This run uses the IHP SG13G2 PDK with a modified .lib file. The gates' delay, capacitance and power values were changed, so the results differ from those of the original IHP SG13G2. The other PDK files (.lef, .gds, wire RC) are unchanged.

--- src/rtl/mtp_pkg.sv ---
// mtp_pkg: shared types and constants for the MTP write controller and the
// power-up init sequencer.
//   mtp_wr_state_e : write controller states
//   ERR_*          : err_code values reported with wr_done
//   PTR_*          : well-known word pointers into the MTP array
//   ptr_in_range() : 1 when a word pointer lies inside the writable range
package mtp_pkg;

  typedef enum logic [3:0] {
    S_IDLE,
    S_CHK,
    S_ERASE,
    S_E_WAIT,
    S_PROG,
    S_P_WAIT,
    S_VRD,
    S_V_WAIT,
    S_DONE,
    S_FAIL
  } mtp_wr_state_e;

  localparam logic [1:0] ERR_OK  = 2'b00;
  localparam logic [1:0] ERR_VFY = 2'b01;
  localparam logic [1:0] ERR_TMO = 2'b10;
  localparam logic [1:0] ERR_OOR = 2'b11;

  localparam logic [4:0] PTR_LS  = 5'h04;
  localparam logic [4:0] PTR_KS  = 5'h05;
  localparam logic [4:0] PTR_PC  = 5'h07;
  localparam logic [4:0] PTR_EPC = 5'h08;

  localparam int unsigned EPC_MAX_WORDS = 6;
  // Last EPC word: 8 + 6 - 1 = 13.
  localparam logic [4:0] PTR_MAX = 5'd13;

  function automatic logic ptr_in_range(input logic [4:0] ptr);
    return (ptr <= PTR_MAX);
  endfunction

endpackage

--- src/rtl/mtp_op_timer.sv ---
// mtp_op_timer: 8-bit operation timeout counter, shared with the init
// sequencer.
//   init_clk, rst_n : clock, asynchronous active-low reset
//   clr             : synchronous clear (wins over inc)
//   inc             : count one cycle; saturates at 8'hFF
//   limit           : timeout value
//   cnt             : current count
//   expired         : cnt == limit
module mtp_op_timer (
  input  logic       init_clk,
  input  logic       rst_n,
  input  logic       clr,
  input  logic       inc,
  input  logic [7:0] limit,
  output logic [7:0] cnt,
  output logic       expired
);

  always_ff @(posedge init_clk or negedge rst_n) begin
    if (!rst_n) begin
      cnt <= '0;
    end else if (clr) begin
      cnt <= '0;
    end else if (inc && (cnt != '1)) begin
      cnt <= cnt + 8'd1;
    end
  end

  assign expired = (cnt == limit);

endmodule

--- src/rtl/mtp_write.sv ---
// mtp_write: one-word MTP write controller. Each accepted request runs
// erase -> program -> read-back verify, retrying on verify mismatch, and ends
// with a one-cycle wr_done plus an error code.
//
// Build option: MTP_WR_VERIFY_EN. When undefined the verify read and the
// retry loop are removed: op_done in P_WAIT completes the write and
// vrd_pulse stays 0.
//
// Parameters: MAX_RETRY  - program attempts allowed after the first failed verify
//             OP_TIMEOUT - wait-state cycles before an operation is aborted
// Ports:
//   init_clk, rst_n           : clock, asynchronous active-low reset
//   wr_req, wr_pointer, wr_data : write request pulse, word address, data
//   op_done, mtp_data         : MTP operation-complete pulse, read-back data
//   mtp_addr, mtp_wdata       : latched address and data to the MTP
//   erase_pulse, prog_pulse, vrd_pulse : one-cycle MTP strobes
//   wr_busy, wr_done, wr_err, err_code : status back to the command layer
module mtp_write
  import mtp_pkg::*;
#(
  parameter int unsigned MAX_RETRY  = 3,
  parameter logic [7:0]  OP_TIMEOUT = 8'd255
) (
  input  logic        init_clk,
  input  logic        rst_n,
  input  logic        wr_req,
  input  logic [4:0]  wr_pointer,
  input  logic [15:0] wr_data,
  input  logic        op_done,
  input  logic [15:0] mtp_data,
  output logic [4:0]  mtp_addr,
  output logic [15:0] mtp_wdata,
  output logic        erase_pulse,
  output logic        prog_pulse,
  output logic        vrd_pulse,
  output logic        wr_busy,
  output logic        wr_done,
  output logic        wr_err,
  output logic [1:0]  err_code
);

  mtp_wr_state_e state, state_d;

  logic       accept;
  logic       erase_d, prog_d, done_d, err_set;
  logic       tmr_clr, tmr_inc, tmr_expired;
  logic [1:0] fail_code, fail_code_d;
  logic [7:0] unused_tmr_cnt;

`ifdef MTP_WR_VERIFY_EN
  localparam int unsigned RETRY_W = (MAX_RETRY > 0) ? $clog2(MAX_RETRY + 1) : 1;
  logic [RETRY_W-1:0] retry_cnt;
  logic               retry_inc;
  logic               vrd_d;
`else
  logic [15:0] unused_mtp_data;
  assign unused_mtp_data = mtp_data;
`endif

  mtp_op_timer u_op_timer (
    .init_clk (init_clk),
    .rst_n    (rst_n),
    .clr      (tmr_clr),
    .inc      (tmr_inc),
    .limit    (OP_TIMEOUT),
    .cnt      (unused_tmr_cnt),
    .expired  (tmr_expired)
  );

  always_ff @(posedge init_clk or negedge rst_n) begin
    if (!rst_n) state <= S_IDLE;
    else        state <= state_d;
  end

  always_comb begin
    state_d     = state;
    accept      = 1'b0;
    erase_d     = 1'b0;
    prog_d      = 1'b0;
    done_d      = 1'b0;
    err_set     = 1'b0;
    tmr_clr     = 1'b0;
    tmr_inc     = 1'b0;
    fail_code_d = fail_code;
`ifdef MTP_WR_VERIFY_EN
    vrd_d       = 1'b0;
    retry_inc   = 1'b0;
`endif
    case (state)
      S_IDLE: begin
        if (wr_req) begin
          accept  = 1'b1;
          state_d = S_CHK;
        end
      end
      S_CHK: begin
        if (!ptr_in_range(mtp_addr)) begin
          fail_code_d = ERR_OOR;
          state_d     = S_FAIL;
        end else begin
          state_d = S_ERASE;
        end
      end
      S_ERASE: begin
        erase_d = 1'b1;
        tmr_clr = 1'b1;
        state_d = S_E_WAIT;
      end
      S_E_WAIT: begin
        tmr_inc = 1'b1;
        // op_done is checked first so it wins over a same-cycle timeout.
        if (op_done) begin
          state_d = S_PROG;
        end else if (tmr_expired) begin
          fail_code_d = ERR_TMO;
          state_d     = S_FAIL;
        end
      end
      S_PROG: begin
        prog_d  = 1'b1;
        tmr_clr = 1'b1;
        state_d = S_P_WAIT;
      end
      S_P_WAIT: begin
        tmr_inc = 1'b1;
        if (op_done) begin
`ifdef MTP_WR_VERIFY_EN
          state_d = S_VRD;
`else
          state_d = S_DONE;
`endif
        end else if (tmr_expired) begin
          fail_code_d = ERR_TMO;
          state_d     = S_FAIL;
        end
      end
`ifdef MTP_WR_VERIFY_EN
      S_VRD: begin
        vrd_d   = 1'b1;
        tmr_clr = 1'b1;
        state_d = S_V_WAIT;
      end
      S_V_WAIT: begin
        tmr_inc = 1'b1;
        if (op_done) begin
          if (mtp_data == mtp_wdata) begin
            state_d = S_DONE;
          end else if (retry_cnt < RETRY_W'(MAX_RETRY)) begin
            retry_inc = 1'b1;
            state_d   = S_ERASE;
          end else begin
            fail_code_d = ERR_VFY;
            state_d     = S_FAIL;
          end
        end else if (tmr_expired) begin
          fail_code_d = ERR_TMO;
          state_d     = S_FAIL;
        end
      end
`endif
      S_DONE: begin
        done_d  = 1'b1;
        state_d = S_IDLE;
      end
      S_FAIL: begin
        done_d  = 1'b1;
        err_set = 1'b1;
        state_d = S_IDLE;
      end
      default: state_d = S_IDLE;
    endcase
  end

  // The failing code is parked in fail_code on the way into FAIL so that
  // err_code and wr_err change together with wr_done.
  always_ff @(posedge init_clk or negedge rst_n) begin
    if (!rst_n) begin
      erase_pulse <= 1'b0;
      prog_pulse  <= 1'b0;
      wr_busy     <= 1'b0;
      wr_done     <= 1'b0;
      wr_err      <= 1'b0;
      err_code    <= ERR_OK;
      fail_code   <= ERR_OK;
      mtp_addr    <= '0;
      mtp_wdata   <= '0;
    end else begin
      erase_pulse <= erase_d;
      prog_pulse  <= prog_d;
      wr_done     <= done_d;
      wr_busy     <= accept || (state != S_IDLE);
      fail_code   <= fail_code_d;
      if (accept) begin
        mtp_addr  <= wr_pointer;
        mtp_wdata <= wr_data;
        wr_err    <= 1'b0;
        err_code  <= ERR_OK;
      end else if (err_set) begin
        wr_err   <= 1'b1;
        err_code <= fail_code;
      end
    end
  end

`ifdef MTP_WR_VERIFY_EN
  always_ff @(posedge init_clk or negedge rst_n) begin
    if (!rst_n) begin
      vrd_pulse <= 1'b0;
      retry_cnt <= '0;
    end else begin
      vrd_pulse <= vrd_d;
      if (accept)         retry_cnt <= '0;
      else if (retry_inc) retry_cnt <= retry_cnt + 1'b1;
    end
  end
`else
  assign vrd_pulse = 1'b0;
`endif

endmodule

--- config.mk ---
export PLATFORM = ihp-sg13g2
export DESIGN_NAME = mtp_write
export DESIGN_NICKNAME = d
export VERILOG_FILES = /design/src/rtl/mtp_pkg.sv /design/src/rtl/mtp_op_timer.sv /design/src/rtl/mtp_write.sv
export SDC_FILE = /design/constraint.sdc
export NUM_CORES = 1
export LEC_CHECK = 0
export ABC_AREA = 1
export ABC_CLOCK_PERIOD_IN_PS = 1830
export BUFFER_PORTS_ARGS = -buffer_cell sg13g2_buf_2
export CAP_MARGIN = 15
export CORE_UTILIZATION = 50
export CTS_CLUSTER_DIAMETER = 30
export DETAILED_ROUTE_END_ITERATION = 10
export LIB_FILES = /design/modified/sg13g2_stdcell_typ_1p20V_25C.lib
export PLACE_DENSITY = 0.86
export SLEW_MARGIN = 15
export SYNTH_ARGS = -nofsm -noshare
export SYNTH_HDL_FRONTEND = slang
export SYNTH_SLANG_ARGS = --single-unit
--- constraint.sdc ---
create_clock -name init_clk -period 1.83 [get_ports init_clk]
set_input_delay 0.4575 -clock init_clk [delete_from_list [all_inputs] [get_ports init_clk]]
set_output_delay 0.4575 -clock init_clk [all_outputs]
set_load 0.03 [all_outputs]
--- ihp-sg13g2_excerpts/config.mk ---
# Some lines of ihp-sg13g2/config.mk
# The design's config.mk overrides what is set with ?=.
export DONT_USE_CELLS += \
sg13g2_lgcp_1 \
sg13g2_sighold \
sg13g2_slgcp_1 \
sg13g2_dfrbp_2
export CORE_MARGIN ?= 17.5
export PLACE_DENSITY ?= 0.65
export MIN_ROUTING_LAYER    ?= Metal2
export MAX_ROUTING_LAYER    ?= Metal5
--- ihp-sg13g2_excerpts/tech.lef ---
# Some lines of ihp-sg13g2/lef/sg13g2_tech.lef
LAYER Metal1
  TYPE ROUTING ;
  DIRECTION HORIZONTAL ;
  PITCH 0.42 ;
  WIDTH 0.16 ;
END Metal1
LAYER Metal2
  TYPE ROUTING ;
  DIRECTION VERTICAL ;
  PITCH 0.48 ;
  WIDTH 0.20 ;
END Metal2
LAYER Metal3
  TYPE ROUTING ;
  DIRECTION HORIZONTAL ;
  PITCH 0.42 ;
  WIDTH 0.20 ;
END Metal3
LAYER Metal4
  TYPE ROUTING ;
  DIRECTION VERTICAL ;
  PITCH 0.48 ;
  WIDTH 0.20 ;
END Metal4
LAYER Metal5
  TYPE ROUTING ;
  DIRECTION HORIZONTAL ;
  PITCH 0.42 ;
  WIDTH 0.20 ;
END Metal5
# Some lines of ihp-sg13g2/lef/sg13g2_stdcell.lef
SITE CoreSite
  CLASS CORE ;
  SIZE 0.48 BY 3.78 ;
END CoreSite
--- ihp-sg13g2_excerpts/setRC.tcl ---
# Some lines of ihp-sg13g2/setRC.tcl
# Resistance in kohm and capacitance in pF, per um of wire. Final timing uses extracted values instead.
set_layer_rc -layer Metal2 -resistance 2.53519E-03 -capacitance 1.69121E-04
set_layer_rc -layer Metal3 -resistance 1.54329E-03 -capacitance 1.82832E-04
set_layer_rc -layer Metal4 -resistance 6.31424E-04 -capacitance 1.66454E-04
set_layer_rc -layer Metal5 -resistance 6.84051E-04 -capacitance 8.57431E-05
set_wire_rc -signal -resistance 2.07259E-03 -capacitance 1.73072E-04
set_wire_rc -clock -resistance 2.48603E-03 -capacitance 1.44812E-04
--- ihp-sg13g2_excerpts/modified/cells.lib ---
/* modified .lib (not the original values) */
/* Excerpt of the modified library that the flow read. It holds, for a selection of cell families,
   the type with the most instances after synthesis of run 1. Some cells of the worst setup path
   after layout of run 1 are included. Delay tables are given for some arcs of that path, cut to the
   rows and columns near its slews and loads. Where several tables fit an arc's edges, the slowest
   sets its delay; tables that set no delay on this path are left out. Further tables are examples,
   with their first few index points only. Everything else is left out. */
/* /design/modified/sg13g2_stdcell_typ_1p20V_25C.lib (modified) */
library (sg13g2_stdcell_typ_1p20V_25C) {
  delay_model : table_lookup;
  capacitive_load_unit (1,pf);
  leakage_power_unit : "1pW";
  time_unit : "1ns";
  voltage_unit : "1V";
  nom_voltage : 1.2;
  power_lut_template (POWER_7x7ds1) {
    variable_1 : input_transition_time;
    variable_2 : total_output_net_capacitance;
  }
  lu_table_template (TIMING_DELAY_7x7ds1) {
    variable_1 : input_net_transition;
    variable_2 : total_output_net_capacitance;
  }
  power_lut_template (passive_POWER_7x1ds1) {
    variable_1 : input_transition_time;
  }
  cell (sg13g2_a21oi_1) {
    area : 9.072;
    cell_leakage_power : 68.6862;
    pin (Y) {
      direction : "output";
      function : "!((A1*A2)+B1)";
      max_capacitance : 0.3;
      timing () {
        related_pin : "B1";
        timing_sense : negative_unate;
        timing_type : combinational;
        when : "(A1 * !A2)";
        cell_rise (TIMING_DELAY_7x7ds1) {
          index_1 ("0.0186, 0.0966");
          index_2 ("0.001, 0.0234");
          values ( \
            "0.0739005, 0.297063", \
            "0.119362, 0.355909" \
          );
        }
      }
    }
    pin (A1) {
      direction : "input";
      capacitance : 0.00259197;
    }
    pin (A2) {
      direction : "input";
      capacitance : 0.00262256;
    }
    pin (B1) {
      direction : "input";
      capacitance : 0.00247533;
    }
  }
  cell (sg13g2_and3_1) {
    area : 12.7008;
    cell_leakage_power : 99.7302;
    pin (X) {
      direction : "output";
      function : "(A*B*C)";
      max_capacitance : 0.3;
      timing () {
        related_pin : "B";
        timing_sense : positive_unate;
        timing_type : combinational;
        cell_rise (TIMING_DELAY_7x7ds1) {
          index_1 ("0.0966, 0.174");
          index_2 ("0.0234, 0.039, 0.0648");
          values ( \
            "0.243043, 0.295131, 0.379853", \
            "0.271883, 0.324087, 0.409045" \
          );
        }
      }
    }
    pin (A) {
      direction : "input";
      capacitance : 0.00187643;
    }
    pin (B) {
      direction : "input";
      capacitance : 0.00186066;
    }
    pin (C) {
      direction : "input";
      capacitance : 0.00186664;
    }
  }
  cell (sg13g2_buf_1) {
    area : 7.2576;
    pin (X) {
      direction : "output";
      function : "A";
      max_capacitance : 0.3;
      timing () {
        related_pin : "A";
        timing_sense : positive_unate;
        timing_type : combinational;
        cell_rise (TIMING_DELAY_7x7ds1) {
          index_1 ("0.0966, 0.174");
          index_2 ("0.001, 0.0234");
          values ( \
            "0.0954204, 0.171612", \
            "0.119356, 0.196396" \
          );
        }
      }
    }
    pin (A) {
      direction : "input";
      capacitance : 0.00230866;
    }
  }
  cell (sg13g2_buf_2) {
    area : 9.072;
    pin (X) {
      direction : "output";
      function : "A";
      max_capacitance : 0.6;
      timing () {
        related_pin : "A";
        timing_sense : positive_unate;
        timing_type : combinational;
        cell_rise (TIMING_DELAY_7x7ds1) {
          index_1 ("0.0966, 0.174");
          index_2 ("0.001, 0.0468");
          values ( \
            "0.107535, 0.189431", \
            "0.135393, 0.218993" \
          );
        }
      }
    }
    pin (A) {
      direction : "input";
      capacitance : 0.00267165;
    }
  }
  cell (sg13g2_buf_4) {
    area : 14.5152;
    cell_leakage_power : 175.424;
    pin (X) {
      direction : "output";
      function : "A";
      max_capacitance : 1.2;
    }
    pin (A) {
      direction : "input";
      capacitance : 0.00377619;
    }
  }
  cell (sg13g2_dfrbpq_1) {
    area : 48.9888;
    cell_leakage_power : 469.675;
    pin (Q) {
      direction : "output";
      function : "IQ";
      max_capacitance : 0.3;
      timing () {
        related_pin : "CLK";
        timing_sense : non_unate;
        timing_type : rising_edge;
        cell_rise (TIMING_DELAY_7x7ds1) {
          index_1 ("0.0186, 0.0966");
          index_2 ("0.001, 0.0234");
          values ( \
            "0.209458, 0.296885", \
            "0.259803, 0.348001" \
          );
        }
      }
    }
    pin (CLK) {
      direction : "input";
      capacitance : 0.00304665;
      internal_power () {
        rise_power (passive_POWER_7x1ds1) {
          index_1 ("0.0186, 0.0966");
          values ( \
            "0.00938978, 0.00906142" \
          );
        }
      }
    }
    pin (D) {
      direction : "input";
      capacitance : 0.00156158;
    }
    pin (RESET_B) {
      direction : "input";
      capacitance : 0.00559533;
    }
    ff (IQ,IQN) {
      clear : "RESET_B'";
      clocked_on : "CLK";
      next_state : "D";
    }
  }
  cell (sg13g2_inv_1) {
    area : 5.4432;
    cell_leakage_power : 50.4026;
    pin (Y) {
      direction : "output";
      function : "!(A)";
      max_capacitance : 0.3;
      timing () {
        related_pin : "A";
        timing_sense : negative_unate;
        timing_type : combinational;
        cell_rise (TIMING_DELAY_7x7ds1) {
          index_1 ("0.0186, 0.0966");
          index_2 ("0.001, 0.0234, 0.039");
          values ( \
            "0.0298188, 0.123101, 0.185799", \
            "0.0577584, 0.1847, 0.249896" \
          );
        }
      }
    }
    pin (A) {
      direction : "input";
      capacitance : 0.00226529;
    }
  }
  cell (sg13g2_mux2_1) {
    area : 18.144;
    cell_leakage_power : 263.583;
    pin (X) {
      direction : "output";
      function : "(!S*A0)+(S*A1)";
      max_capacitance : 0.3;
      timing () {
        related_pin : "A0";
        timing_sense : positive_unate;
        timing_type : combinational;
        cell_rise (TIMING_DELAY_7x7ds1) {
          index_1 ("0.0186, 0.0966, 0.174");
          index_2 ("0.001, 0.0234");
          values ( \
            "0.0956479, 0.181146", \
            "0.138643, 0.224544", \
            "0.167901, 0.254883" \
          );
        }
      }
      internal_power () {
        related_pin : "S";
        rise_power (POWER_7x7ds1) {
          index_1 ("0.0186, 0.0966");
          index_2 ("0.001, 0.0234, 0.039");
          values ( \
            "0.0120721, 0.0125783, 0.0126149", \
            "0.0119506, 0.0124312, 0.0125088" \
          );
        }
      }
    }
    pin (A0) {
      direction : "input";
      capacitance : 0.00225225;
    }
    pin (A1) {
      direction : "input";
      capacitance : 0.00233653;
    }
    pin (S) {
      direction : "input";
      capacitance : 0.00409075;
    }
  }
  cell (sg13g2_nand2_1) {
    area : 7.2576;
    cell_leakage_power : 90.1826;
    pin (Y) {
      direction : "output";
      function : "!(A*B)";
      max_capacitance : 0.3;
    }
    pin (A) {
      direction : "input";
      capacitance : 0.00314566;
    }
    pin (B) {
      direction : "input";
      capacitance : 0.00324615;
    }
  }
  cell (sg13g2_nand2_2) {
    area : 10.8864;
    pin (Y) {
      direction : "output";
      function : "!(A*B)";
      max_capacitance : 0.6;
      timing () {
        related_pin : "A";
        timing_sense : negative_unate;
        timing_type : combinational;
        cell_fall (TIMING_DELAY_7x7ds1) {
          index_1 ("0.0966, 0.174");
          index_2 ("0.001, 0.0468");
          values ( \
            "0.0958685, 0.334673", \
            "0.119105, 0.405511" \
          );
        }
      }
    }
    pin (A) {
      direction : "input";
      capacitance : 0.00609487;
    }
    pin (B) {
      direction : "input";
      capacitance : 0.00622731;
    }
  }
  cell (sg13g2_nor2_1) {
    area : 7.2576;
    cell_leakage_power : 60.5342;
    pin (Y) {
      direction : "output";
      function : "!(A+B)";
      max_capacitance : 0.3;
      timing () {
        related_pin : "A";
        timing_sense : negative_unate;
        timing_type : combinational;
        cell_rise (TIMING_DELAY_7x7ds1) {
          index_1 ("0.0186, 0.0966, 0.174");
          index_2 ("0.001, 0.0234, 0.039");
          values ( \
            "0.0784426, 0.323355, 0.491242", \
            "0.122692, 0.381555, 0.550006", \
            "0.146735, 0.432337, 0.602937" \
          );
        }
      }
    }
    pin (A) {
      direction : "input";
      capacitance : 0.00343597;
    }
    pin (B) {
      direction : "input";
      capacitance : 0.00329854;
    }
  }
  cell (sg13g2_o21ai_1) {
    area : 9.072;
    cell_leakage_power : 75.984;
    pin (Y) {
      direction : "output";
      function : "!((A1+A2)*B1)";
      max_capacitance : 0.3;
      timing () {
        related_pin : "A2";
        timing_sense : negative_unate;
        timing_type : combinational;
        cell_fall (TIMING_DELAY_7x7ds1) {
          index_1 ("0.0186, 0.0966, 0.174, 0.3294");
          index_2 ("0.001, 0.0234");
          values ( \
            "0.0479733, 0.163081", \
            "0.07633, 0.205864", \
            "0.091831, 0.241135", \
            "0.110168, 0.297935" \
          );
        }
      }
      internal_power () {
        related_pin : "B1";
        rise_power (POWER_7x7ds1) {
          index_1 ("0.0186, 0.0966");
          index_2 ("0.001, 0.0234");
          values ( \
            "0.0014327, 0.00186716", \
            "0.00130295, 0.00166749" \
          );
        }
      }
    }
    pin (A1) {
      direction : "input";
      capacitance : 0.00269724;
    }
    pin (A2) {
      direction : "input";
      capacitance : 0.00267248;
    }
    pin (B1) {
      direction : "input";
      capacitance : 0.0025677;
    }
  }
  cell (sg13g2_or2_1) {
    area : 9.072;
    cell_leakage_power : 79.2775;
    pin (X) {
      direction : "output";
      function : "(A+B)";
      max_capacitance : 0.3;
      timing () {
        related_pin : "A";
        timing_sense : positive_unate;
        timing_type : combinational;
        cell_rise (TIMING_DELAY_7x7ds1) {
          index_1 ("0.0186, 0.0966, 0.174");
          index_2 ("0.001, 0.0234, 0.039");
          values ( \
            "0.0603124, 0.130905, 0.177378", \
            "0.100078, 0.17123, 0.21776", \
            "0.125722, 0.197804, 0.244291" \
          );
        }
      }
    }
    pin (A) {
      direction : "input";
      capacitance : 0.00180219;
    }
    pin (B) {
      direction : "input";
      capacitance : 0.0016769;
    }
  }
  cell (sg13g2_tielo) {
    area : 7.2576;
    cell_leakage_power : 39.9151;
    pin (L_LO) {
      direction : "output";
      function : "0";
    }
  }
}
(results with the modified .lib)
# == The excerpt's cells in the synthesized netlist of run 1 ==
# synth_cell_usage
lib_cell,n,area_um2
dfrbpq_1,42,2057.5
o21ai_1,25,226.8
mux2_1,21,381.0
inv_1,20,108.9
nand2_1,11,79.8
and3_1,7,88.9
a21oi_1,6,54.4
or2_1,6,54.4
nor2_1,5,36.3
nand2_2,4,43.5
buf_4,3,43.5
buf_1,2,14.5
tielo,1,7.3
types not in the excerpt (10),22,239.5
all cells,175,3436.5

# == Slew, load and delay along the final worst setup path of run 1 ==
# Extracted parasitics: loads include the wires, and delays are computed at the effective capacitance, not at the whole load.
# layout_path_start
kind,flip-flop to flip-flop
launch_clk_at_ns,0.2614
# layout_path_arcs
lib_cell,arc,edge_in_out,input_wire_delay_ns,input_slew_ns,fanout,load_cap_pF,arc_delay_ns,t_out_ns
dfrbpq_1,CLK -> Q,rise -> rise,0.0000,0.0522,5,0.0220,0.3133,0.5747
and3_1,B -> X,rise -> rise,0.0002,0.1291,5,0.0286,0.2725,0.8473
nand2_2,A -> Y,rise -> fall,0.0005,0.1504,2,0.0073,0.1495,0.9972
o21ai_1,A2 -> Y,fall -> rise,0.0001,0.1078,2,0.0066,0.1611,1.1584
buf_2,A -> X,rise -> rise,0.0000,0.1359,5,0.0379,0.1881,1.3465
buf_1,A -> X,rise -> rise,0.0003,0.1008,5,0.0200,0.1614,1.5082
o21ai_1,A2 -> Y,rise -> fall,0.0001,0.1031,1,0.0036,0.0926,1.6009
a21oi_1,B1 -> Y,fall -> rise,0.0000,0.0611,1,0.0036,0.1254,1.7263
# layout_path_end
t_arrival_ns,1.7264
t_required_ns,1.9073
slack_ns,0.1809

(results with the modified .lib)
==> results of run 1 <==
==> power groups by stage <==
stage / combinational (uW) / sequential (uW) / clock, uW
after floorplan: 543 / 1830 / 0
after global placement: 1110 / 1600 / 0
after detailed placement: 1150 / 1610 / 0
after CTS: 1150 / 1590 / 449
after global routing: 1250 / 1620 / 489
final: 1150 / 1590 / 439
==> area by class of cell <==
| cell class | instances | area, sq um |
|---|---|---|
| Inverter | 25 | 161 |
| Timing Repair Buffer | 70 | 624 |
| Sequential cell | 42 | 2060 |
| Fill cell | 320 | 2390 |
| Multi-Input combinational cell | 101 | 1130 |
| Clock buffer | 15 | 185 |
| Tie cell | 1 | 7.26 |
==> worst max-delay path, cell delays in order, from the launching register on <==
cell      delay [ns]
dfrbpq_1        0.31
and3_1          0.27
nand2_2         0.15
o21ai_1         0.16
buf_2           0.19
buf_1           0.16
o21ai_1         0.09
a21oi_1         0.13
==> what timing repair did <==
action | in CTS | in global routing
gates resized for setup | 0 | 1
hold buffers | 0 | 0
endpoints found under the setup margin | 0 | 7
setup buffers | 0 | 2
hold endpoints to repair | 0 | 0
==> cells by family after synthesis <==
group	share of synthesized area (%)
AND/OR/NAND/NOR	12.9
flip-flops	59.9
AO/OA/AOI/OAI	8.92
buffers and inverters	7.02
multiplexers	11.1
other	0.211
==> through the flow <==
step	area (sq um)	instances	total power, uW	hold slack, ns	util (%)
global placement	3960	237	2710	0.375	60.4
detailed placement	3960	237	2750	0.382	60.4
global route	4170	254	3360	0.399	63.6
floorplan	3440	175	2380	0.354	-
CTS	4140	252	3190	0.401	63.2
finish	4170	254	3180	0.395	63.6
==> worst paths after layout <==
| path | startpoint | to | cells past startpoint |
|---|---|---|---|
| worst max register to register | u_op_timer.cnt[0] | u_op_timer.cnt[3] | 7 |
| min in group asynchronous | rst_n | u_op_timer.cnt[2] | 1 |
| max in group asynchronous | rst_n | err_code[0] | 3 |
| worst min register to register | fail_code[1] | fail_code[1] | 2 |
| worst max-delay path | u_op_timer.cnt[0] | u_op_timer.cnt[3] | 7 |
| worst min-delay path | fail_code[1] | fail_code[1] | 2 |
==> registers in the layout, indices dropped and copies added, names as in the netlist <==
register,count
erase_pulse,1
err_code,2
fail_code,2
mtp_addr,5
mtp_wdata,16
prog_pulse,1
state,4
u_op_timer.cnt,8
wr_busy,1
wr_done,1
wr_err,1
==> placed cells by master (no fill, tap or decap), types with 6 or more instances in the layout <==
master / count
or2_1: 6
a21oi_1: 6
buf_4: 11
and3_1: 7
buf_2: 62
dfrbpq_1: 42
nand2_1: 11
buf_1: 12
inv_1: 19
mux2_1: 21
o21ai_1: 25
==> layer usage <==
layer	vias to the layer above	GRT usage, %
Metal5	-	0
Metal2	601	17.4
Metal3	22	8.46
Metal4	0	0
Metal1	757	-
==> impl_results.md, run 1 <==
* Run status: completed
* Crit Path Class: reg -> reg
* Uppermost layer routed: Metal4
* # Taps at 0
* Worst VDD drop at 5.82 mV
* Pwr/cell area at 764 mW/mm^2
* Antenna violations before repair at 0
* Slew margin rel. at 88.0%
* Tot GR Track Use at 6.17%
* Io pins at 70
* Final setup vio count at 0
* Main synth FF type: dfrbpq_1
* Later-pin clock latency in the skew report at 0.26 ns
* Sw Pwr at between 900 and 1000 uW
* Post-route setup slack at 0.181 ns
* Leakage at roughly 0.13 uW
* CTS tree: built
* Worst-path clk slew at 0.05 ns
* Port bufs at 52
* Fin. max-slew vios at 0
* Req. time, crit path at 1.91 ns
* Vias in the first global route at 1417
* Clk sinks at 42
* Antenna Nets Post-Route at 0
* Vias per inst at 5.43
* Routability cong. at 0.526
* Fin. Hold Viols at 0
* Number of max-cap violations at 0
* Number of H-tree levels at 3
* Synth Cell Area at between 0.003 and 0.004 sq mm
* Critical path fanouts, max at 5
* Net Count, Synth at between 200 and 250
* Post-synthesis instance total at ~180
* Seq pwr share at between 50% and 60%
* Net Sw Frac at 30.8%
* N_diodes at 0
* Fraction of layout cells with a size suffix above 1 at 33.9%
* DR WL/cell at 23.8 um
* TritonCTS buffer count at 9
* Fin crit period at 1.65 ns
* Initial DRT Pass Iterations at 4
* Register bit count reported by yosys at 42
* Post-synthesis cell type count at 23
* Grt ovf at 0
* Drt drc at 0
* Core Rows at 21
* Largest net degree at the start of global routing at 9
* Largest area contributor in the netlist: dfrbpq_1
* Layout Nets at 291
* Synth warn at 1
* RSZ-0062 raised after global routing: false
* Register area share after synthesis at 59.9%
* Core Area at ~0.0066 sq mm
* Top cells by count, synth: dfrbpq_1 (42), o21ai_1 (25), mux2_1 (21)
* First-pass GRT wire length at 9320 um
* Setup TNS at 0 ns
* Setup crit end kind: register
* Root Driver: buf_4
* DIE AREA at approximately 0.014 sq mm
* Area Overhead vs Synth at 21.2%
* Most common cell in the netlist: dfrbpq_1
* Metal4 WL at 71 um
* Skew final at 0.00627 ns
* Comb pwr share at 36.2%
* Die height at 118 um
* Max Freq at a little over 0.6 GHz
* Initial Utilization at 52.4%
* Die W at around 120 um
* Hold Crit Class: reg -> reg
* Routed wl Metal3 at ~2300 um
* Vias at 1380
* Yosys top cell area share at about three fifths
* Metal2 Wirelength at 3650 um
* Synth Area per Inst at 19.6 sq um
* Arrival time of the worst setup path at 1.73 ns
* Tcrit/Tclk final at 90.1%
* Iter 0 DRT Violations at 116
* Slew @ Worst Pin at between 0.3 and 0.4 ns
* Top cells by area, synth: dfrbpq_1 (60%), mux2_1 (11%), o21ai_1 (6.6%), inv_1 (3.2%), and3_1 (2.6%)
* Startpoint Class: register
* Power share of the clock group at 13.8%
* P_int at 2200 uW
* Routed WL at between 6000 and 7000 um
* Clk buf depth at 2
* DP Worst Slack at 0.131 ns
* Reg2reg setup slack at 0.18 ns
* Max-fanout violation count at 0
* HPWL after DPL at 4770 um
Note: power is estimated with default switching activity, not from simulation.
==> inputs of run 2 (changes only) <==
--- a/config.mk
+++ b/config.mk
@@ -9,11 +9,11 @@
 export ABC_CLOCK_PERIOD_IN_PS = 1830
 export BUFFER_PORTS_ARGS = -buffer_cell sg13g2_buf_2
 export CAP_MARGIN = 15
-export CORE_UTILIZATION = 50
+export CORE_UTILIZATION = 33
 export CTS_CLUSTER_DIAMETER = 30
 export DETAILED_ROUTE_END_ITERATION = 10
 export LIB_FILES = /design/modified/sg13g2_stdcell_typ_1p20V_25C.lib
-export PLACE_DENSITY = 0.86
+export PLACE_DENSITY = 0.62
 export SLEW_MARGIN = 15
 export SYNTH_ARGS = -nofsm -noshare
 export SYNTH_HDL_FRONTEND = slang
(results with the modified .lib)
==> run 2 against run 1 <==
  * Die area grew 35%
  * Flip-flop and latch count is the same
  * Wire length grew 0.40%
  * Critical path type unchanged
  * Final cell count shrank 0.79%
  * Combinational power is essentially flat
==> impl_results.md, run 2 (synthesized netlist as in run 1, its figures left out) <==
* Run status: completed
* Clk buf depth at 2
* Metal2 Wirelength at 3320 um
* RR Endpoint: u_op_timer.cnt[3]
* Hold_buf cts at 0
* Root Driver: buf_4
* Post-CTS sizing at 0
* Die height at 137 um
* Tot GR Track Use at 4.69%
* Vias at 1389
* Area Overhead vs Synth at 20.8%
* Routability cong. at 0.507
* Fin crit period at 1.62 ns
* Leakage at 0.271 uW
* Fillers at just over 600
* Worst-path clk slew at 0.06 ns
* Hold Crit Class: reg -> reg
* N_diodes at 0
* Max-fanout violation count at 0
* HPWL after DPL at 4790 um
* Max FFs per register at 16
* Hold path endpoint: fail_code[1]
* Die W at 137 um
* Later-pin clock latency in the skew report at about 0.27 ns
* Hold path startpoint: fail_code[1]
* Iter 0 DRT Violations at 76
* Register area at 0.00206 sq mm
* Reg2reg setup slack at just over 0.2 ns
* Post-route setup slack at 0.207 ns
* Critical path fanouts, max at 7
* Vias per inst at roughly 5.5
* Grt ovf at 0
* TritonCTS buffer count at 9
* Footprint of the multi-input gates at 0.00113 sq mm
* # Taps at 0
* Tcrit/Tclk final at 88.7%
* DIE AREA at 0.0188 sq mm
* Metal4 WL at 25 um
* Fraction of layout cells with a size suffix above 1 at 34.1%
* RSZ-0062 raised after global routing: false
* Largest registers: mtp_wdata x16, u_op_timer.cnt x8, mtp_addr x5
* CTS tree: built
* Core Area at 0.0100 sq mm
* Fin. max-slew vios at 0
* R2r worst-path depth at 8
* Startpoint Class: register
* Vias in the first global route at 1484
* WHS Path Cells at 2
* Initial DRT Pass Iterations at 4
* Routed WL at 6080 um
* Top reg by flops: mtp_wdata
* Port bufs at 52
* Slew margin rel. at about nine tenths
* Most frequent cells in the layout: buf_2 (63), dfrbpq_1 (42), o21ai_1 (25)
* Number of max-cap violations at 0
* Crit Reg-Reg Startpoint: state[0]
* Slew @ Worst Pin at 0.275 ns
* Antenna violations before repair at 0
* Core Rows at 26
* First-pass GRT wire length at 9670 um
* Crit Path Class: reg -> reg
* DR WL/cell at 24.1 um
* Pwr/cell area at 762 mW/mm^2
* Arrival time of the worst setup path at 1.71 ns
* DP Worst Slack at about 0.16 ns
* Initial Utilization at approximately a third
* Number of H-tree levels at 3
* Setup crit end kind: register
* Skew final at 0.00740 ns
* Req. time, crit path at ~1.9 ns
* Most common cell after layout, fill and taps aside: buf_2
* Worst VDD drop at 4.84 mV
* Clk sinks at 42
* Final setup vio count at 0
* Largest net degree at the start of global routing at 9
* Setup TNS at 0 ns
* Drt drc at 0
* Layout Nets at 289
* Fin. Hold Viols at 0
* Antenna Nets Post-Route at 0
* Io pins at 70
* Routed wl Metal3 at 2740 um
* Max Freq at 0.616 GHz
run 2: changes by cell type in the layout (fill, tap and decap cells not counted):
cell   before  now
buf_2      62   63
inv_2       4    3
buf_1      12    9
inv_1      19   20
run 2: worst max path at each step:
stage,start,slack [ns],end,depth (start not counted)
after floorplan,u_op_timer.cnt[0],0.44,u_op_timer.cnt[5],8
after detailed placement,state[3],0.16,wr_err,7
after CTS,state[2],0.14,wr_err,7
final,state[0],0.21,u_op_timer.cnt[3],8
after global placement,state[0],0.24,state[0],8
after global routing,state[0],0.04,u_op_timer.cnt[0],8
run 2: metrics by stage:
step           cell area (sq um)  total power [uW]  cells  utilization [%]  hold slack (ns)
2_1_floorplan               3440              2380    175                -            0.354
3_3_place_gp                3950              2720    236             39.5            0.376
3_5_place_dp                3950              2750    236             39.5            0.383
4_1_cts                     4140              3200    251             41.4            0.399
5_1_grt                     4150              3360    252             41.5            0.382
6_report                    4150              3170    252             41.5            0.394
run 2: final cells by class:
class	instances	area share [%]
Tie cell	1	0.175
Inverter	25	3.85
Clock buffer	15	4.46
Timing Repair Buffer	68	14.7
Sequential cell	42	49.6
Multi-Input combinational cell	101	27.2
run 2: per-layer routing:
layer	up-vias	GRT usage [%]	part of all wire (%)
Metal1	755	-	-
Metal2	624	12.2	55
Metal3	10	7.16	45
Metal4	0	0	0.41
Metal5	-	0	0
run 2: timing repair:
| item | CTS | global route |
|---|---|---|
| hold endpoints to repair | 0 | 0 |
| setup buffers | 0 | 1 |
| setup endpoints to repair | 0 | 2 |
run 2: critical path: stages, from the launching register on:
cell,delay [ns]
dfrbpq_1,0.33
inv_2,0.10
nand2_2,0.11
or2_1,0.11
o21ai_1,0.13
inv_1,0.26
buf_1,0.19
o21ai_1,0.08
a21oi_1,0.12
run 2: report_power, final:
part / internal, uW / switching, uW
Clock: 223 / 221
Sequential: 1470 / 117
Combinational: 505 / 632
==> inputs of run 3 (changes only) <==
--- a/config.mk
+++ b/config.mk
@@ -5,7 +5,6 @@
 export SDC_FILE = /design/constraint.sdc
 export NUM_CORES = 1
 export LEC_CHECK = 0
-export ABC_AREA = 1
 export ABC_CLOCK_PERIOD_IN_PS = 1830
 export BUFFER_PORTS_ARGS = -buffer_cell sg13g2_buf_2
 export CAP_MARGIN = 15
@@ -13,7 +12,7 @@
 export CTS_CLUSTER_DIAMETER = 30
 export DETAILED_ROUTE_END_ITERATION = 10
 export LIB_FILES = /design/modified/sg13g2_stdcell_typ_1p20V_25C.lib
-export PLACE_DENSITY = 0.62
+export PLACE_DENSITY = 0.63
 export SLEW_MARGIN = 15
 export SYNTH_ARGS = -nofsm -noshare
 export SYNTH_HDL_FRONTEND = slang
(results with the modified .lib)
==> run 3 against run 2 <==
  * Combinational power is 5% higher
  * Sequential share of layout area increased by 0.79 points
  * Largest power group unchanged
  * Clock power down 1%
  * Non-clock buffer count increased by 6
  * Clock-buffer cell count is the same
  * Highest routed layer unchanged
==> impl_results.md, run 3 <==
* Setup TNS at 0 ns
* Leakage at 0.268 uW
* Area Overhead vs Synth at 23.9%
* Comb pwr share at 37.3%
* Clk buf depth at 2
* Most frequent cells in the layout: buf_2 (62), dfrbpq_1 (42), mux2_1 (28)
* Die height at 135 um
* Run status: completed
* Antenna violations before repair at 0
* Antenna Nets Post-Route at 0
* Fin. Hold Viols at 0
* Routed wl Metal3 at ~2900 um
* Vias per inst at 5.58
* Initial DRT Pass Iterations at 4
* Fillers at 588
* Metal4 WL at 52 um
* Fin. max-slew vios at 0
* Number of max-cap violations at 0
* Post-route setup slack at between 0.1 and 0.15 ns
* Hold_buf cts at 0
* Reg2reg setup slack at 0.11 ns
* Net Sw Frac at 30.4%
* Top cells by count, synth: dfrbpq_1 (42), mux2_1 (28), inv_1 (11)
* Seq pwr share at 49.1%
* Clk sinks at 42
* Metal2 Wirelength at 3030 um
* Critical path fanouts, max at 8
* Register bit count reported by yosys at 42
* Power share of the clock group at 13.6%
* RSZ-0062 raised after global routing: false
* Post-synthesis instance total at ~150
* Final setup vio count at 0
* DP Worst Slack at 0.0368 ns
* Footprint of the multi-input gates at 0.00113 sq mm
* Core Area at 0.00977 sq mm
* Post-synthesis cell type count at 28
* Synth warn at 1
* Largest area contributor in the netlist: dfrbpq_1
* Fin crit period at 1.72 ns
* DIE AREA at roughly 0.018 sq mm
* Routability cong. at 0.452
* DR WL/cell at 25.7 um
* Port bufs at 52
* Skew final at 0.0101 ns
* Largest net degree at the start of global routing at 9
* Main synth FF type: dfrbpq_1
* Slew @ Worst Pin at 0.305 ns
* Most common cell after layout, fill and taps aside: buf_2
* HPWL after DPL at 4690 um
* Die W at 135 um
* Largest registers: mtp_wdata x16, u_op_timer.cnt x8, mtp_addr x5
* Tot GR Track Use at 4.60%
* Worst VDD drop at 5.62 mV
* Crit path max-delay cell type: a221oi_1
* Vias at 1295
* Register area share after synthesis at 62.4%
* Register area at 0.00206 sq mm
* Synth Area per Inst at 22.4 sq um
* Number of H-tree levels at 3
* First-pass GRT wire length at 8800 um
* Routed WL at 5950 um
* N_diodes at 0
* TritonCTS buffer count at 9
* Fraction of layout cells with a size suffix above 1 at 33.2%
* Setup crit end kind: register
* Crit Path Class: reg -> reg
* Io pins at 70
* Layout Nets at 269
* Most common cell in the netlist: dfrbpq_1
* Critical Path, Cell by Cell: nand2b_1, a221oi_1, buf_2, nand3_1, mux2_1
* Arrival time of the worst setup path at around 1.8 ns
* Tcrit/Tclk final at a little over nine tenths
* Net Count, Synth at 188
* Top reg by flops: mtp_wdata
* Vias in the first global route at 1318
* Top cells by area, synth: dfrbpq_1 (62%), mux2_1 (15%), and4_1 (2.2%), nor3_1 (1.9%), inv_1 (1.8%)
* Req. time, crit path at 1.94 ns
* Pwr/cell area at 790 mW/mm^2
* Initial Utilization at 33.8%
* Max Freq at a little under 0.6 GHz
* Core Rows at 26
* Max FFs per register at 16
* Startpoint Class: register
* Hold Crit Class: reg -> reg
* Yosys top cell area share at 62.4%
* Worst-path clk slew at 0.06 ns
* P_int at 2250 uW
* Slowest stage delay, CP at 0.33 ns
* Iter 0 DRT Violations at 56
* CTS tree: built
* Synth Cell Area at 0.00330 sq mm
* Slew margin rel. at 87.8%
* Drt drc at 0
* # Taps at 0
* Max-fanout violation count at 0
* Root Driver: buf_4
* Sw Pwr at a little under 1000 uW
* Later-pin clock latency in the skew report at ~0.28 ns
* Grt ovf at 0
[run 3: cell types whose count changed after synthesis, moves of 4 or more]
cell	delta
inv_1	-9
or2_1	-5
mux2_1	+7
nor3_1	+7
o21ai_1	-23
and3_1	-6
and4_1	+5
nand2_1	-4
[run 3: kinds of logic (layout without fill, tap and decap cells)]
| group | count (synthesis) | after routing | share of synthesized area (%) |
|---|---|---|---|
| xor+xnor | 2 | 2 | 0.881 |
| buf+inv | 15 | 100 | 3.19 |
| mux | 28 | 28 | 15.4 |
| compound gates | 9 | 9 | 2.75 |
| other cells | 1 | 1 | 0.220 |
| simple gates | 50 | 50 | 15.1 |
| flops | 42 | 42 | 62.4 |
[run 3: critical path: cells and delay by family, from the launching register on]
kind,cells,cell delay [ns]
compound gates,1,0.33
buf+inv,1,0.23
flops,1,0.29
mux,1,0.22
simple gates,2,0.49
[run 3: worst paths after layout]
| path | startpoint | end | depth (start not counted) |
|---|---|---|---|
| min reg2reg | fail_code[0] | fail_code[0] | 2 |
| min in group asynchronous | rst_n | state[2] | 1 |
| min | fail_code[0] | fail_code[0] | 2 |
| max in group asynchronous | rst_n | mtp_wdata[9] | 3 |
| max | state[2] | u_op_timer.cnt[4] | 5 |
| max reg2reg | state[2] | u_op_timer.cnt[4] | 5 |
[run 3: power groups by stage]
stage / combinational [uW] / clock (uW) / sequential (uW)
6_report: 1200 / 439 / 1590
5_1_grt: 1300 / 487 / 1620
4_1_cts: 1200 / 453 / 1590
3_5_place_dp: 1180 / 0 / 1600
3_3_place_gp: 1180 / 0 / 1590
2_1_floorplan: 529 / 0 / 1860
[run 3: what timing repair did]
item / in CTS / in global routing
gates resized for setup: 1 / 2
setup buffers: 1 / 2
endpoints found under the setup margin: 3 / 17
pin swaps: 1 / 3
gates cloned: 0 / 0
[run 3: through the flow]
step / util [%] / area (sq um) / hold WS, ns / instances / total power (uW)
2_1_floorplan: - / 3300 / 0.371 / 147 / 2390
3_3_place_gp: 39.6 / 3860 / 0.399 / 214 / 2770
3_5_place_dp: 39.6 / 3860 / 0.396 / 214 / 2790
4_1_cts: 41.6 / 4070 / 0.405 / 230 / 3250
5_1_grt: 41.8 / 4090 / 0.391 / 232 / 3400
6_report: 41.8 / 4090 / 0.419 / 232 / 3230
[run 3: layer usage]
layer | GRT usage, % | share of wire, % | vias up
Metal1 | - | - | 713
Metal4 | 0.0261 | 0.87 | 0
Metal5 | 0 | 0 | -
Metal3 | 7.92 | 48 | 10
Metal2 | 10.8 | 51 | 572
[run 3: layout make-up]
class,count,area share (%)
multi-input combinational,89,27.7
inverter,11,1.47
clock buffer,15,4.53
timing repair buffer,74,15.8
sequential,42,50.4
tie,1,0.178
